`config.mk`:
```
export PLATFORM = ihp-sg13g2
export DESIGN_NAME = counter_mod
export DESIGN_NICKNAME = d
export VERILOG_FILES = /design/src/rtl/counter_pkg.sv /design/src/rtl/counter_prescaler.sv /design/src/rtl/counter_mod.sv
export SDC_FILE = /design/constraint.sdc
export NUM_CORES = 1
export LEC_CHECK = 0
export BUFFER_PORTS_ARGS = -buffer_cell sg13g2_buf_4
export CORE_AREA = 18 18 81 84
export CTS_BUF_LIST = sg13g2_buf_8
export DETAILED_ROUTE_END_ITERATION = 12
export DIE_AREA = 0 0 99 102
export SYNTH_ARGS = -nofsm -noshare
export SYNTH_HDL_FRONTEND = slang
export SYNTH_SLANG_ARGS = --single-unit
```
`constraint.sdc`:
```
create_clock -name clock -period 0.8 [get_ports clock]
set_input_delay 0.08 -clock clock [delete_from_list [all_inputs] [get_ports clock]]
set_output_delay 0.08 -clock clock [all_outputs]
set_load 0.02 [all_outputs]
```
`src/rtl/counter_pkg.sv`:
```
// Shared constants and sizing helper for the generic counter and its prescaler.
package counter_pkg;

  // End-of-range behaviour selector for the SATURATE parameter.
  localparam int CNT_WRAP = 0;
  localparam int CNT_SAT  = 1;

  // Values of the up_down input.
  localparam logic CNT_DOWN = 1'b0;
  localparam logic CNT_UP   = 1'b1;

  // Number of bits needed to hold 0..value-1, never less than one bit.
  function automatic int clog2(input longint unsigned value);
    int bits;
    bits = 1;
    for (int i = 1; i < 63; i++) begin
      if ((64'd1 << i) < value) begin
        bits = i + 1;
      end
    end
    return bits;
  endfunction

endpackage

```
`src/rtl/counter_prescaler.sv`:
```
// Clock-enable prescaler: asserts tick on every PRESCALE-th enabled cycle.
// The phase only advances while enable is high, so pausing enable keeps the
// position within the current division period.
module counter_prescaler
  import counter_pkg::*;
#(
  parameter int PRESCALE = 1
) (
  input  logic clock,
  input  logic reset,
  input  logic enable,
  input  logic clear,
  output logic tick
);

  if (PRESCALE <= 1) begin : g_bypass
    // No division: every enabled cycle is a count step, so no state is kept.
    logic unused_ok;
    assign unused_ok = &{1'b0, clock, reset, enable, clear};
    assign tick = 1'b1;
  end else begin : g_divide
    localparam int                PW   = clog2(PRESCALE);
    localparam logic [PW-1:0]     LAST = PW'(PRESCALE - 1);

    logic [PW-1:0] phase_q;
    logic [PW-1:0] phase_d;

    // Next phase: clear restarts the period, enable advances it modulo PRESCALE.
    always_comb begin
      phase_d = phase_q;
      if (clear) begin
        phase_d = '0;
      end else if (enable) begin
        phase_d = (phase_q == LAST) ? '0 : phase_q + PW'(1);
      end
    end

    // Phase register, returned to the start of a period by reset.
    always_ff @(posedge clock or negedge reset) begin
      if (!reset) begin
        phase_q <= '0;
      end else begin
        phase_q <= phase_d;
      end
    end

    // Tick on the last enabled cycle of each period.
    assign tick = enable & (phase_q == LAST);
  end

endmodule

```
`src/rtl/counter_mod.sv`:
```
// Generic modulo counter: up/down, clear/load, wrap or saturate at the range
// limits, optional prescaled clock enable, terminal-count pulse and a sticky
// overflow flag.
module counter_mod
  import counter_pkg::*;
#(
  parameter int     WIDTH    = 4,
  parameter longint MODULUS  = 16,
  parameter int     SATURATE = CNT_WRAP,
  parameter int     PRESCALE = 1
) (
  input  logic             clock,
  input  logic             reset,
  input  logic             enable,
  input  logic             up_down,
  input  logic             clear,
  input  logic             load,
  input  logic [WIDTH-1:0] load_value,
  input  logic             ovf_clear,
  output logic [WIDTH-1:0] counter_out,
  output logic             tc,
  output logic             overflow
);

  // Largest legal count; for MODULUS == 2**WIDTH this is all ones and the
  // wrap becomes the natural rollover.
  localparam logic [WIDTH-1:0] MAX_VAL = WIDTH'(MODULUS - 1);

  logic [WIDTH-1:0] count_q;
  logic [WIDTH-1:0] count_d;
  logic             tc_q;
  logic             tc_d;
  logic             overflow_q;
  logic             overflow_d;

  logic tick;
  logic step;
  logic at_max;
  logic at_min;

  counter_prescaler #(
    .PRESCALE (PRESCALE)
  ) u_prescaler (
    .clock  (clock),
    .reset  (reset),
    .enable (enable),
    .clear  (clear),
    .tick   (tick)
  );

  assign step   = enable & tick;
  assign at_max = (count_q == MAX_VAL);
  assign at_min = (count_q == '0);

  // Next count and terminal-count event; clear beats load, load beats a step.
  always_comb begin
    count_d = count_q;
    tc_d    = 1'b0;
    if (clear) begin
      count_d = '0;
    end else if (load) begin
      count_d = (load_value > MAX_VAL) ? MAX_VAL : load_value;
    end else if (step) begin
      case (up_down)
        CNT_UP: begin
          if (at_max) begin
            tc_d    = 1'b1;
            count_d = (SATURATE == CNT_WRAP) ? '0 : count_q;
          end else begin
            count_d = count_q + WIDTH'(1);
          end
        end
        CNT_DOWN: begin
          if (at_min) begin
            tc_d    = 1'b1;
            count_d = (SATURATE == CNT_WRAP) ? MAX_VAL : count_q;
          end else begin
            count_d = count_q - WIDTH'(1);
          end
        end
        default: count_d = count_q;
      endcase
    end
  end

  // Sticky overflow: a limit event wins over a simultaneous ovf_clear.
  always_comb begin
    overflow_d = overflow_q;
    if (tc_d) begin
      overflow_d = 1'b1;
    end else if (ovf_clear) begin
      overflow_d = 1'b0;
    end
  end

  // Count, terminal-count and overflow registers.
  always_ff @(posedge clock or negedge reset) begin
    if (!reset) begin
      count_q    <= '0;
      tc_q       <= 1'b0;
      overflow_q <= 1'b0;
    end else begin
      count_q    <= count_d;
      tc_q       <= tc_d;
      overflow_q <= overflow_d;
    end
  end

  assign counter_out = count_q;
  assign tc          = tc_q;
  assign overflow    = overflow_q;

endmodule
```
# Yosys cells after proc, flatten, opt, wreduce, memory -nomap -nowiden

Index checks and enable logic that the tools add are counted.
Widths: inputs -> output; s select.

Register bits: 6
Input bits: 11
Output and inout port bits: 6
Word-level logic and storage cells: 24

Add/subtract/negate cells: 2
Eq/ne operators: 1
Muxes and demuxes: 14
Bitwise logic cells: 1
Reduce and logical (&&, ||, !) cells: 3

Operator list:

| kind                | number |
|---|---|
| $mux 4              | 5 |
| $pmux 4 s2          | 1 |
| $mux 1              | 7 |
| $add 4x1->4 const B | 1 |
| $eq 4x4->1 const B  | 1 |
| $logic_not 4->1     | 1 |
| $sub 4x1->4 const B | 1 |
| $reduce_bool 3->1   | 1 |
| $pmux 1 s2          | 1 |
| $reduce_bool 2->1   | 1 |
| $not 1->1           | 1 |

# Logic depth before layout (Yosys ltp)

Gate-level depths: netlist of the first run.

Depth in word-level cells: 7
Mapped depth: 4
Mapped depth without buffers: 4

# By module

From an unflattened synthesis of the first run, not the netlist that was laid out.

Cells, all modules: 41
Area total of the unflattened synthesis: 631.4 µm²

Modules (own cells, without submodules):

| module            | instances | cells an instance | area each (µm²) | seq. area each (µm²) |
|---|---|---|---|---|
| counter_mod       | 1         | 39                | 616.9           | 293.9 |
| counter_prescaler | 1         | 2                 | 14.5            | 0.0 |

# Least setup slack after synthesis of the first run

OpenSTA, ideal clock, no wires.

Kind: register to register
Start: reg count_q[0] (netlist: counter_out[0])
End: reg count_q[3] (netlist: counter_out[3])
Library setup time: 125 ps
Arrival: 701 ps
Data required time: 675 ps
Path slack: -26 ps
Stages on the path, launching flop included: 5
Path buffers: 0
Period minus slack after synthesis: 826 ps
Cells stage by stage: dfrbpq_1 nand4_1 a21oi_2 xnor2_1 a21oi_1

Word-level cells in the longest chain between the ends: 6
Elaborated cells on any way between the ends: 10
Those cells by class: add/sub (2); eq/ne (1); mux (6); reduce/logical (1)

Ends and longest elaborated chain:

| what                                | line                                 | RTL |
|---|---|---|
| from (decl)                         | counter_mod.sv:29                    | `logic [WIDTH-1:0] count_q;` |
| from (signal assigned)              | counter_mod.sv:103                   | `count_q <= count_d;` |
| $sub 4x1->4 (tied with other cells) | counter_mod.sv:78                    | `count_d = count_q - WIDTH'(1);` |
| $mux 4 (on tied branches)           | counter_mod.sv:74, counter_mod.sv:66 |  |
| $pmux 4 s2 (*)                      | counter_mod.sv:64                    | `case (up_down)` |
| $mux 4 (*)                          | counter_mod.sv:63                    | `end else if (step) begin` |
| $mux 4 (*)                          | counter_mod.sv:61                    | `end else if (load) begin` |
| $mux 4 (*)                          | counter_mod.sv:59                    | `if (clear) begin` |

Every way passes the cells marked *; elsewhere a longest branch is shown, timed or not. The select of a mux whose other input is x is not followed.
A chain may end at the register's enable or synchronous reset.

# Worst setup path in the final report of the first run

Start: reg count_q[0] (netlist: counter_out[0])
End: reg overflow_q (netlist: overflow)

Word-level cells in the longest chain between the ends: 7
Elaborated cells on any way between the ends: 10
Those cells by class: eq/ne (1); mux (7); reduce/logical (2)

Ends and longest elaborated chain:

| what                                          | line                                 | RTL |
|---|---|---|
| $eq 4x4->1 or $logic_not 4->1 (tied branches) | counter_mod.sv:52, counter_mod.sv:53 |  |
| $mux 1 (on tied branches)                     | counter_mod.sv:66, counter_mod.sv:74 |  |
| $pmux 1 s2 (*)                                | counter_mod.sv:64                    |  |
| $mux 1 (*)                                    | counter_mod.sv:63                    |  |
| $mux 1 (*)                                    | counter_mod.sv:61                    |  |
| $mux 1 (*)                                    | counter_mod.sv:59                    |  |
| $mux 1 (*)                                    | counter_mod.sv:89                    | `if (tc_d) begin` |
| named net overflow_d                          | counter_mod.sv:34                    | `logic overflow_d;` |
| to (signal assigned)                          | counter_mod.sv:105                   | `overflow_q <= overflow_d;` |
| to (decl)                                     | counter_mod.sv:33                    | `logic overflow_q;` |

Mark *: on every way through the listed nets, which the timed path passes. The rest lies on a longest branch.

==> impl_metrics.yaml, run 1 <==
finish:
  diodes: 0
  seq_area_um2: 299
  multi_input_area_um2: 296
  stdcell_count: 63
  fill_cells: 294
  layout-drive-gt1-share: 0.365
  final_util: 0.240
  finalNetCount: 75
  areaGrowthSynthToFinish_pct: 59.0
  final_cell_area_um2: 963
worst_setup_path:
  critical_path_arrival_ns: 0.78
  crit_type: "flop to flop"
  cp_max_fo: 7
  path_delay_family: "simple AND/OR/NAND/NOR gates"
  critPathMaxStageDelay_ns: 0.21
  cp-start-kind: "flop"
  cpMaxStageDelayCell: "dfrbpq_2"
  worstSetupEndpointType: "flop"
  critical_path_buf_inv_count: 0
  cp.required_ns: 0.80
  cp_cell_sequence: "or3_1, o21ai_1, and2_1, nand2b_1"
drt:
  drt_first_pass_iters: 2
  viasPerCell: 5.21
  routedWlPerCell_um: 23.6
  wl_um: 1490
  drc: 0
  dr_total_vias: 328
  drt_iter0_markers: 15
  antenna_left: 0
timing:
  final_hold_viol_count: 0
  final_max_slew_viol_count: 0
  worstMarginPinSlew_ns: 0.146
  hold_ws_ns: 0.102
  fin_skew_ns: 0.000513
  setup_violations: 0
  fin_crit_ns: 0.777
  rsz0062_at_grt: "true"
  max_freq_mhz: 1290
  fin_crit_sh: 0.972
  slew-limit-headroom: 0.942
  drv_fanout: 0
clock_network:
  clk_latency_ns: 0.12
  cts_root_buf: "buf_8"
  cts_buffer_depth: 2
  cts_buffers: 3
  ctsHtreeMaxLevel: 1
  cts_tree: "built"
  clkSlewWorstSetupHoldPaths_ns: 0.02
  cts.repair.resized: 0
  cts.sinks: 6
global_routing:
  antenna_found_initial: 0
  grt_first_pass_wirelength_um: 2290
  grt_start_max_net_pins: 8
  grt_overflow: 0
  grt_use_total: 0.0216
  grt_pass1_vias: 375
synthesis:
  ys_ff_latch: 6
  synth_common_cells: "6 x dfrbpq_1, 4 x a21oi_1"
  synthTopCellsByArea: "dfrbpq_1 49%, xnor2_1 7.2%, a21oi_1 6.0%"
  syn_area_um2: 606
  synth_nets: 48
  synth_top_flop_cell: "dfrbpq_1"
  synth.distinct_cells: 16
  synth_cells: 37
  synth_top_area_frac: 0.485
  syn_avg_cell_area_um2: 16.4
  yosysMostFrequentCell: "dfrbpq_1"
  yosysWarnings: 1
  yosysSeqAreaShare: 0.485
  synth.largest_area_cell: "dfrbpq_1"
die:
  die_w_um: 99
  coreArea_um2: 4010
  die-height_um: 102
  tapCellCount: 0
  fp.dieArea_um2: 10100
  rows: 17
  start_util: 0.151
  ios: 17
pwr:
  power_density_nw_per_um2: 991
  clockPowerShare: 0.396
  combPwrFrac: 0.135
  sw_frac_of_total: 0.178
  pwr-share-seq: 0.469
  irDropWorstVdd_mv: 2.72
  internal-power_mw: 0.785
  power.leakage_nw: 194
  total_power_mw: 0.955
  p_sw_mw: 0.169
placed_design:
  gp_congestion: 0.481
  place_inst: 53
  io_buffers: 16
  dpl_cell_area_um2: 844
run:
  max_cap_violations: 0
hold_path:
  hp-class: "input port to flop"
status:
  status: "finished clean"
-- layer usage --
metal   track usage  vias up  wire length [um]
Metal5            0        -                 0
Metal4            0        0                 0
Metal3       0.0412        0               745
Metal2       0.0451      138               744
Metal1            -      190                 -
-- final timing paths --
kind                       cells after the start             end           start  slack, ns
max in group asynchronous                      1        overflow           reset       0.61
min reg2reg                                    2        overflow        overflow       0.30
max reg2reg                                    4        overflow  counter_out[0]       0.02
min                                            2  counter_out[0]           clear       0.10
max                                            4        overflow  counter_out[0]       0.02
min in group asynchronous                      1  counter_out[2]           reset       0.17
-- what timing repair did --
action,4_1_cts,5_1_grt
hold buffers,0,0
setup buffers,0,6
setup endpoints to repair,0,3
-- flip-flops by register name, summed over array words and instances (netlist names) --
signal / cells
counter_out: 4
tc: 1
overflow: 1
-- worst register-to-register path: stages (launching register included) --
cell and delay (ns):
dfrbpq_2 0.21, or3_1 0.17, o21ai_1 0.11, and2_1 0.12
nand2b_1 0.07
-- stage by stage --
stage	setup TNS [ns]	worst slack (ns)
after floorplan	0	0.0248
after global placement	0	0.0257
after detailed placement	0	0.0130
after CTS	0	0.00668
after global routing	-0.0846	-0.0329
final	0	0.0227
-- placed cells by master, fill, tap and decap left out, types with 2 or more instances in the layout --
cell,count
inv_1,4
dfrbpq_1,3
or4_1,2
nand4_1,2
nand2b_1,2
buf_8,3
buf_4,16
a21oi_1,4
dfrbpq_2,3
o21ai_1,3
nand3_1,3
nand2_1,3
xnor2_1,3
buf_1,6
-- power groups by stage --
stage | Clock (mW) | Sequential, mW | Combinational (mW)
CTS | 0.381 | 0.451 | 0.118
floorplan | 0 | 0.460 | 0.0410
global route | 0.399 | 0.450 | 0.142
finish | 0.378 | 0.448 | 0.129
detailed placement | 0 | 0.454 | 0.117
global placement | 0 | 0.452 | 0.115
-- cells by family (layout without fill, tap and decap cells) --
family	count (synthesis)	in the layout	synth area share
AND/OR/NAND/NOR	16	16	0.263
AO/OA/AOI/OAI	8	8	0.129
flip-flops	6	6	0.485
XOR/XNOR	4	4	0.0958
buffers and inverters	3	29	0.0269
-- area by class of cell --
class	instances	area share
Sequential cell	6	0.311
Multi-Input combinational cell	28	0.307
Timing Repair Buffer	22	0.286
Inverter	3	0.0169
Clock buffer	3	0.0734
Clock inverter	1	0.00565
No activity file was read; power rests on OpenSTA's default activity.
==> run 2, diff against run 1 <==
- clock period: 0.8 -> 1 ns (I/O delays scaled with it)
==> run 2 against run 1 <==
Against the previous run:
- clock skew is essentially flat
- sequential share of layout area grew 1.3 points
- clock power shrank 25%
- power shrank 23%
- final cell count shrank 11%
- combinational power shrank 29%
- wire length shrank 11%
- worst hold slack gained 0.019 ns
- clock-buffer cell count is the same
- final area shrank 5.6%
- register-to-register slack gained 0.14 ns
- maximum frequency shrank 6.7%
==> impl_metrics.yaml, run 2 (synthesis results as in run 1) <==
die:
  start_util: 0.151
  die_w_um: 99
  ios: 17
  rows: 17
  fp.dieArea_um2: 10100
  coreArea_um2: 4010
  tapCellCount: 0
  die-height_um: 102
timing:
  drv_fanout: 0
  rsz0062_at_grt: "false"
  slew-limit-headroom: 0.937
  fin_crit_ns: 0.833
  fin_skew_ns: 0.000545
  setup_violations: 0
  final_hold_viol_count: 0
  max_freq_mhz: 1200
  setup_tns_ns: 0
  fin_crit_sh: 0.833
  final_max_slew_viol_count: 0
  worstMarginPinSlew_ns: 0.159
global_routing:
  grt_pass1_vias: 343
  grt_overflow: 0
  grt_first_pass_wirelength_um: 2260
  antenna_found_initial: 0
  grt_start_max_net_pins: 8
  grt_use_total: 0.0216
pwr:
  power_density_nw_per_um2: 807
  power.leakage_nw: 199
  irDropWorstVdd_mv: 5.68
finish:
  seq_area_um2: 294
  layout-drive-gt1-share: 0.357
  finalNetCount: 69
  areaGrowthSynthToFinish_pct: 50.0
  final_cell_mix: "16 x buf_4, 6 x dfrbpq_1, 4 x a21oi_1"
  diodes: 0
  fill_cells: 289
  final_util: 0.227
  multi_input_area_um2: 296
  final_common_cell: "buf_4"
  largest_register_ffs: 4
clock_network:
  holdBufCountCts: 0
  clkSlewWorstSetupHoldPaths_ns: 0.02
  cts_buffers: 3
  cts_root_buf: "buf_8"
  clk_latency_ns: 0.12
  cts_tree: "built"
  cts.sinks: 6
  postCtsSetupBuffers: 0
  cts.repair.resized: 0
  ctsHtreeMaxLevel: 1
  cts_buffer_depth: 2
drt:
  drc: 0
  metal2_length_um: 690
  wl_metal3_um: 628
  drt_first_pass_iters: 3
  drt_iter0_markers: 5
  antenna_left: 0
  dr_total_vias: 303
  viasPerCell: 5.41
  wl_um: 1320
  wl_metal4_um: 0
  routedWlPerCell_um: 23.6
worst_setup_path:
  critPathMaxStageDelay_ns: 0.25
  reg2reg_slack_ns: 0.17
  critical_path_buf_inv_count: 0
  cp.required_ns: 0.99
  worstSetupEndpointType: "flop"
  crit_type: "flop to flop"
  r2r_end: "counter_out[3]"
  r2r_cells: 4
  critical_path_arrival_ns: 0.83
  cp-start-kind: "flop"
  path_delay_family: "flip-flops"
  cp_cell_sequence: "nand4_1, a21oi_2, xnor2_1, a21oi_1"
  cp_max_fo: 7
  timing.rr.start: "counter_out[0]"
  cpMaxStageDelayCell: "dfrbpq_1"
run:
  max_cap_violations: 0
hold_path:
  min_to: "counter_out[0]"
  hp-class: "input port to flop"
  hp-start: "clear"
  min_path_cells: 2
placed_design:
  hpwl_um: 1150
  gp_congestion: 0.483
  io_buffers: 16
status:
  status: "finished clean"
-- run 2: worst reg2reg max path: cells and delay by family, from the launching register on --
| kind | cells | stage delay, ns |
|---|---|---|
| flip-flops | 1 | 0.25 |
| AND/OR/NAND/NOR | 1 | 0.20 |
| AO/OA/AOI/OAI | 2 | 0.17 |
| XOR/XNOR | 1 | 0.09 |
-- run 2: metal layers --
layer	vias up	global-route usage	share of wire
Metal5	-	0	0
Metal4	0	0	0
Metal3	0	0.0349	0.48
Metal2	127	0.0531	0.52
Metal1	176	-	-
-- run 2: how the worst max path moves through the flow --
| stage | slack (ns) | to | from | cells past startpoint |
|---|---|---|---|---|
| after detailed placement | 0.16 | counter_out[3] | counter_out[0] | 4 |
| after floorplan | 0.17 | counter_out[3] | counter_out[0] | 4 |
| after global routing | 0.06 | overflow | counter_out[0] | 4 |
| final | 0.17 | counter_out[3] | counter_out[0] | 4 |
| after global placement | 0.19 | counter_out[3] | counter_out[0] | 4 |
| after CTS | 0.16 | counter_out[3] | counter_out[0] | 4 |
-- run 2: area by class of cell --
cell class | instances | share of cell area
timing repair buffer | 16 | 0.255
sequential | 6 | 0.323
inverter | 3 | 0.0180
clock buffer | 3 | 0.0778
multi-input combinational | 28 | 0.325
-- run 2: stage by stage --
stage | setup slack, ns | instance area (um^2) | power (mW) | cells | hold slack [ns]
2_1_floorplan | 0.174 | 606 | 0.398 | 37 | 0.153
3_3_place_gp | 0.194 | 838 | 0.451 | 53 | 0.245
3_5_place_dp | 0.162 | 838 | 0.452 | 53 | 0.245
4_1_cts | 0.158 | 909 | 0.741 | 56 | 0.120
5_1_grt | 0.0629 | 909 | 0.761 | 56 | 0.126
6_report | 0.167 | 909 | 0.734 | 56 | 0.121
-- run 2: power by group --
part / switching, mW / internal, mW / total, mW
clock: 0.0655 / 0.219 / 0.285
combinational: 0.0391 / 0.0523 / 0.0914
sequential: 0.0129 / 0.344 / 0.357
==> run 3, diff against run 2 <==
- clock period: 1 -> 0.87 ns (I/O delays scaled with it)
==> run 3 against run 2 <==
Against the previous run:
- flip-flop and latch count unchanged
- wire length is 3.0% higher
- non-clock buffer count increased by 1
- critical path depth is the same
- final area rose by 1.4%
- via count up 2.6%
- sequential share of layout area up 0.14 points
- clock-buffer cell count did not move
- die area unchanged
- final cell count increased by 1.8%
- critical path type unchanged
- critical endpoint unchanged
- largest cell class is now flip-flops and latches
==> impl_metrics.yaml, run 3 (synthesis results as in run 1) <==
worst_setup_path:
  critPathMaxStageDelay_ns: 0.22
  path_delay_family: "simple AND/OR/NAND/NOR gates"
  critical_path_arrival_ns: 0.78
  cp_max_fo: 7
  r2r_end: "counter_out[3]"
  worstSetupEndpointType: "flop"
  timing.rr.start: "counter_out[1]"
  cp.required_ns: 0.86
  cpMaxStageDelayCell: "or4_1"
  cp_cell_sequence: "or4_1, a21oi_2, xnor2_1, a21oi_1"
  r2r_cells: 4
  critical_path_buf_inv_count: 0
  crit_type: "flop to flop"
  cp-start-kind: "flop"
  reg2reg_slack_ns: 0.08
drt:
  viasPerCell: 5.46
  drt_first_pass_iters: 2
  routedWlPerCell_um: 23.8
  drc: 0
  drt_iter0_markers: 4
  wl_metal3_um: 634
  wl_metal4_um: 6
  wl_um: 1360
  antenna_left: 0
  dr_total_vias: 311
  metal2_length_um: 717
run:
  max_cap_violations: 0
finish:
  seq_area_um2: 299
  fill_cells: 288
  largest_register_ffs: 4
  multi_input_area_um2: 296
  layout-drive-gt1-share: 0.404
  final_cell_mix: "16 x buf_4, 4 x a21oi_1"
  final_common_cell: "buf_4"
  finalNetCount: 70
  areaGrowthSynthToFinish_pct: 52.1
  diodes: 0
placed_design:
  hpwl_um: 1150
  gp_congestion: 0.483
  io_buffers: 16
  place_ws_ns: 0.0323
die:
  die_w_um: 99
  tapCellCount: 0
  ios: 17
  rows: 17
  start_util: 0.151
  coreArea_um2: 4010
  fp.dieArea_um2: 10100
  die-height_um: 102
clock_network:
  cts_buffers: 3
  clk_latency_ns: 0.12
  cts.sinks: 6
  ctsHtreeMaxLevel: 1
  cts_root_buf: "buf_8"
  cts_tree: "built"
  cts_buffer_depth: 2
  clkSlewWorstSetupHoldPaths_ns: 0.02
  holdBufCountCts: 0
hold_path:
  min_to: "counter_out[0]"
  hp-class: "input port to flop"
  min_path_cells: 2
  hp-start: "clear"
timing:
  slew-limit-headroom: 0.938
  max_freq_mhz: 1270
  fin_crit_sh: 0.905
  worstMarginPinSlew_ns: 0.156
  final_max_slew_viol_count: 0
  rsz0062_at_grt: "false"
  final_hold_viol_count: 0
  fin_skew_ns: 0.000393
  setup_violations: 0
  layout_setup_ws_ns: 0.0825
  setup_tns_ns: 0
  drv_fanout: 0
  fin_crit_ns: 0.787
pwr:
  power_density_nw_per_um2: 922
  power.leakage_nw: 199
  total_power_mw: 0.849
  irDropWorstVdd_mv: 6.19
global_routing:
  grt_pass1_vias: 343
  grt_start_max_net_pins: 8
  grt_use_total: 0.0216
  grt_first_pass_wirelength_um: 2260
  grt_overflow: 0
  antenna_found_initial: 0
status:
  status: "finished clean"
## run 3: cell count changes in the layout (fill, tap and decap cells not counted)
cell      delta
buf_1        +1
dfrbpq_1     -3
dfrbpq_2     +3
## run 3: worst max path at each step
stage,start,to,cells after the start
floorplan,counter_out[0],counter_out[3],4
global placement,counter_out[0],counter_out[3],4
detailed placement,counter_out[0],counter_out[3],4
CTS,counter_out[0],counter_out[3],4
global route,counter_out[1],overflow,4
finish,counter_out[1],counter_out[3],4
## run 3: through the flow
stage / utilization / cells / hold slack [ns] / area, um^2
6_report: 0.230 / 57 / 0.107 / 922
5_1_grt: 0.230 / 57 / 0.113 / 922
4_1_cts: 0.227 / 56 / 0.107 / 909
3_5_place_dp: 0.209 / 53 / 0.232 / 838
3_3_place_gp: 0.209 / 53 / 0.232 / 838
2_1_floorplan: - / 37 / 0.140 / 606
## run 3: power breakdown
part,internal (mW),switching (mW)
Clock,0.252,0.0760
Sequential,0.399,0.0141
Combinational,0.0613,0.0466
Total,0.713,0.137
## run 3: final cells by class
cell class | instances | area share
multi-input cells | 28 | 0.321
flip-flops and latches | 6 | 0.325
clock buffers | 3 | 0.0768
inverters | 3 | 0.0177
repair buffers | 17 | 0.260
## run 3: layer usage
layer	vias up	share of wire	global-route usage
Metal3	4	0.47	0.0349
Metal5	-	0	0
Metal4	0	0.0044	0
Metal1	177	-	-
Metal2	130	0.53	0.0531
## run 3: repair_timing
item | in CTS | in global routing
gates resized for setup | 0 | 3
endpoints found under the setup margin | 0 | 3
setup buffers | 0 | 1
